**src/rtl/lpif_txrx_x8_q2_slave_txfifo.sv**
```systemverilog
// Purpose: shallow elastic buffer between the x8/Q2 slave LPIF packer and the link TX path, with optional idle-word drop.
// Latency: 1 cycle push-to-out_vld; show-ahead head, 1 word/cycle sustained when o_out_vld && i_out_rdy.
// Backpressure: o_in_rdy = !full (registered); words offered while full are lost and raise sticky o_overflow.
module lpif_txrx_x8_q2_slave_txfifo #(
    parameter int DEPTH     = 4,
    parameter int WIDTH     = 537,
    parameter bit DROP_IDLE = 1'b1
) (
    input  logic                     i_clk_wr,
    input  logic                     i_rst_wr_n,
    input  logic [WIDTH-1:0]         i_in_data,
    input  logic                     i_in_vld,
    output logic                     o_in_rdy,
    output logic [WIDTH-1:0]         o_out_data,
    output logic                     o_out_vld,
    input  logic                     i_out_rdy,
    output logic [$clog2(DEPTH):0]   o_count,
    output logic                     o_overflow,
    input  logic                     i_ovf_clr
);

    localparam int AW = $clog2(DEPTH);
    localparam int CW = AW + 1;

    logic [WIDTH-1:0] r_mem [DEPTH];
    logic [AW-1:0]    r_wr_ptr;
    logic [AW-1:0]    r_rd_ptr;
    logic [CW-1:0]    r_count;
    logic             r_overflow;

    logic             w_full;
    logic             w_empty;
    logic             w_is_idle;
    logic             w_push;
    logic             w_pop;
    logic             w_ovf_set;

    // Handshake decode; full/empty come only from registered count so
    // neither ready nor valid has a path from the opposite-side inputs.
    always_comb begin
        w_full    = (r_count == CW'(DEPTH));
        w_empty   = (r_count == '0);
        // Idle words complete the handshake but never touch state.
        w_is_idle = DROP_IDLE && !i_in_data[WIDTH-1];
        // No full bypass: a pop in the same cycle does not free a slot.
        w_push    = i_in_vld && !w_full && !w_is_idle;
        // No fall-through: an empty buffer cannot pop the word being pushed.
        w_pop     = !w_empty && i_out_rdy;
        // A word that would have been dropped anyway is not an overflow.
        w_ovf_set = i_in_vld && w_full && !w_is_idle;
    end

    // Storage array: reset clears every entry so the head reads 0 after reset.
    always_ff @(posedge i_clk_wr) begin
        if (!i_rst_wr_n) begin
            for (int i = 0; i < DEPTH; i++) begin
                r_mem[i] <= '0;
            end
        end else if (w_push) begin
            r_mem[r_wr_ptr] <= i_in_data;
        end
    end

    // Pointers wrap naturally modulo DEPTH (power of two); count tracked explicitly.
    always_ff @(posedge i_clk_wr) begin
        if (!i_rst_wr_n) begin
            r_wr_ptr <= '0;
            r_rd_ptr <= '0;
            r_count  <= '0;
        end else begin
            if (w_push) begin
                r_wr_ptr <= r_wr_ptr + AW'(1);
            end
            if (w_pop) begin
                r_rd_ptr <= r_rd_ptr + AW'(1);
            end
            if (w_push && !w_pop) begin
                r_count <= r_count + CW'(1);
            end else if (w_pop && !w_push) begin
                r_count <= r_count - CW'(1);
            end
        end
    end

    // Sticky overflow flag; a new overflow wins over a clear in the same cycle.
    always_ff @(posedge i_clk_wr) begin
        if (!i_rst_wr_n) begin
            r_overflow <= 1'b0;
        end else if (w_ovf_set) begin
            r_overflow <= 1'b1;
        end else if (i_ovf_clr) begin
            r_overflow <= 1'b0;
        end
    end

    // Outputs are pure functions of registered state.
    always_comb begin
        o_in_rdy   = !w_full;
        o_out_vld  = !w_empty;
        o_out_data = r_mem[r_rd_ptr];
        o_count    = r_count;
        o_overflow = r_overflow;
    end

endmodule
```
**config.mk**
```make
export PLATFORM = asap7
export DESIGN_NAME = lpif_txrx_x8_q2_slave_txfifo
export DESIGN_NICKNAME = d
export VERILOG_FILES = /design/src/rtl/lpif_txrx_x8_q2_slave_txfifo.sv
export SDC_FILE = /design/constraint.sdc
export NUM_CORES = 2
export LEC_CHECK = 0
export ABC_AREA = 0
export BUFFER_PORTS_ARGS = -buffer_cell BUFx2_ASAP7_75t_R
export CORE_ASPECT_RATIO = 1.1
export CORE_MARGIN = 0.5
export CORE_UTILIZATION = 50
export CORNER = BC
export CTS_CLUSTER_DIAMETER = 8
export DETAILED_ROUTE_END_ITERATION = 16
export PLACE_DENSITY_LB_ADDON = 0.12
export SLEW_MARGIN = 25
export SYNTH_ARGS = -nofsm -noshare
export SYNTH_HDL_FRONTEND = slang
export SYNTH_SLANG_ARGS = --single-unit
```
**constraint.sdc**
```tcl
# times in ps, capacitances in fF
create_clock -name i_clk_wr -period 270 [get_ports i_clk_wr]
set_input_delay 13.5 -clock i_clk_wr [delete_from_list [all_inputs] [get_ports i_clk_wr]]
set_output_delay 13.5 -clock i_clk_wr [all_outputs]
set_load 0.5 [all_outputs]
```
==> out/metrics.cfg <==
[place]
placement.io_buffers = 1084
place.gp.congestion = 0.581
dp_hpwl_um = 27900
dpl_cell_area_um2 = 1610

[final_layout]
nets = 18300
layout-drive-gt1-share_pct = 48.8
antennaDiodeCount = 0
synthToLayoutAreaGrowth_pct = 29.4
final_area_um2 = 2030

[pwr]
vdd_drop_max_v = 0.0109
p_leak_uw = 1.50
p_per_area_nw_per_um2 = 14800

[global_route]
grt_pass1_vias = 128000
grt.overflow.total = 0
grt_usage_pct = 16.9
grt_max_degree = 197
grt_pass1_wl_um = 70700

[logic_synthesis]
yosys.area.top_type = DFFHQNx1
ys.flop_type = DFFHQNx1
synth.top_cell.area_share_pct = 40.1
ys_top_cells_by_count = AO21x1 (2283), DFFHQNx1 (2158), INVx1 (2156)
synth.most_common_cell = AO21x1
synth_area_um2 = 1570
ys_warn_count = 1
synth.area.top_cells = DFFHQNx1 (40%), OA211x2 (13%), AO21x1 (13%)
ys_seq_elements = 2158
synthArstFlopShare_pct = 0
netlist_instances = 13300
synth.distinct_cells = 28
synthesis.nets = 13800
synth_area_per_cell_um2 = 0.118
synth_seq_area_share_pct = 40.1

[critical_path]
crit_path_cell_trace = BUFx12f -> BUFx3 -> BUFx12f -> BUFx10 -> OA211x2 -> AO21x1 -> BUFx2
cp_num_buf_inv = 5
worstPathRequired_ps = 257
cp-start-kind = flop
crit_family = buffers and inverters
cp_slowest_stage_delay_ps = 52
path_class = reg -> out
r2r-start = o_count[0]
endpoint_kind = primary output
path_common_cell = BUFx12f
cpMaxStageDelayCell = DFFHQNx3
path_max_fanout = 44
cp.arrival_ps = 326

[floorplan]
fp.dieW_um = 54.4
core_area_um2 = 3130
fp-row-count = 217
die_y_um = 59.8
start_util_pct = 50.2
die_area_um2 = 3260
boundaryPins = 1085

[job]
drv_cap = 0

[route]
m4_length_um = 7970
highest_layer = M7
ant_nets = 0
drc = 0
dr_wl_m3_um = 25100
vias = 150000
wl_um = 50500
firstDrtPassIters = 6
viasPerCell = 8.10
drt_iter0_markers = 3885
wl_m2_um = 15700
wire_per_inst_um = 2.73

[sta]
fmax_mhz = 2940
skew_ps = 9.01
rsz0062_at_grt = true
finalMaxSlewViolations = 0
finalSetupTns_ps = -33361
finalHoldViolCount = 0
fin_crit_sh_pct = 126
layout_min_cycle_time_ps = 340
tightest_slew_ps = 288
setup_ws_ps = -69.8
setup_viol = 850
slew_headroom_pct = 9.86

[run_status]
violations = negative setup slack
status = complete, but fails checks

[clocking]
cts_buffers = 145
cts_buffer_depth = 4
clk_latency_ps = 96
htreeDepth = 4
clock-sinks = 2158
clk_pin_slew_ps = 18
clockRootBuffer = BUFx16f
cts_tree = done

[hold_path]
hp-start = i_in_data[434]
min_path_type = in -> reg

-- worst register-to-register path, delay by kind of cell, from the launching register on --
| family | cells | stage delay, ps |
|---|---|---|
| compound gates | 2 | 167 |
| buf+inv | 3 | 63 |
| flops | 1 | 44 |
| simple gates | 2 | 41 |
-- kinds of logic (layout without fill, tap and decap cells) --
group	Yosys count	in the layout	share of synthesized area, %
simple gates	2576	2576	14.4
buf+inv	3588	8113	12.8
flops	2158	2158	40.1
xor+xnor	3	3	0.0306
compound gates	4978	4978	32.7
-- layout make-up --
cell class	count	area (µm²)
clock buffer	188	73.2
clock inverter	64	12.3
fill	15600	1100
inverter	2157	94.5
multi-input combinational	7557	742
sequential	2158	629
tap	653	19.0
timing repair buffer	5704	463
-- per-stage QoR --
stage / util, % / power [µW] / worst slack [ps] / std cells / hold slack [ps]
5_1_grt: 65.0 / 30500 / -83.9 / 18500 / -0.131
3_5_place_dp: 51.6 / 15400 / -0.892 / 14000 / 32.3
6_report: 65.0 / 30100 / -69.8 / 18500 / 4.82
2_1_floorplan: - / 14600 / 69.4 / 13300 / 17.1
3_3_place_gp: 51.6 / 15400 / -14.7 / 14000 / 32.2
4_1_cts: 61.5 / 29500 / -82.4 / 17200 / -77.3
-- where the power goes --
| group | leakage (µW) | switching [µW] | internal (µW) |
|---|---|---|---|
| registers | 0.356 | 72.8 | 12300 |
| clock network | 0.0820 | 5130 | 8360 |
| logic | 1.06 | 1940 | 2210 |
-- what timing repair did --
item	CTS	global route
hold buffers	2865	1211
gates cloned	34	41
endpoints found under the setup margin	537	670
resized for setup	287	169
pin swaps	63	118
endpoints found under the hold margin	2157	955
setup buffers	14	54
-- layout by cell type, fill, tap and decap left out, types with 7 or more instances in the layout --
cell type     netlist  final
BUFx3             149    299
BUFx12f             0     75
OA211x2          1746   1746
INVx8               0      7
INVx1            2156   2154
BUFx24              0    165
DFFHQNx1         2158   2154
AND3x1            542    541
BUFx10              0     14
INVx3               1     14
AO32x1            938    938
BUFx8               0      8
CKINVDCx5p33        0     11
BUFx4f              5     26
NAND2x2             0     10
AO21x1           2283   2261
CKINVDCx6p67        0      7
BUFx16f             0     38
BUFx2            1270   5079
BUFx12              0      9
INVx6               0      9
AND2x2            943    942
AO21x2              0     22
INVx5               0     13
BUFx6f              7    175
NAND2x1           542    532
NOR2x1            538    536
-- sequential cells by signal, summed over array words and instances (netlist names), named ones only --
register and count:
o_count 3, r_wr_ptr 2, o_overflow 1, r_rd_ptr 2, r_mem 2148
-- final timing paths --
check                                       end  slack (ps)  depth (start not counted)
worst max-delay path            o_out_data[502]         -70                          7
worst min-delay path              r_mem[2][434]           5                          8
worst max register to register     r_mem[2][96]         -50                          7
worst min register to register    r_mem[2][536]          39                          1
-- metal layers --
layer / vias to the layer above / global-route usage, %
M2: 80000 / 37.6
M7: - / 0
M3: 13800 / 35.7
M1: 54400 / -
M4: 1539 / 5.51
M5: 32 / 3.29
M6: 2 / 0
Power figures use the tool's default switching activity.
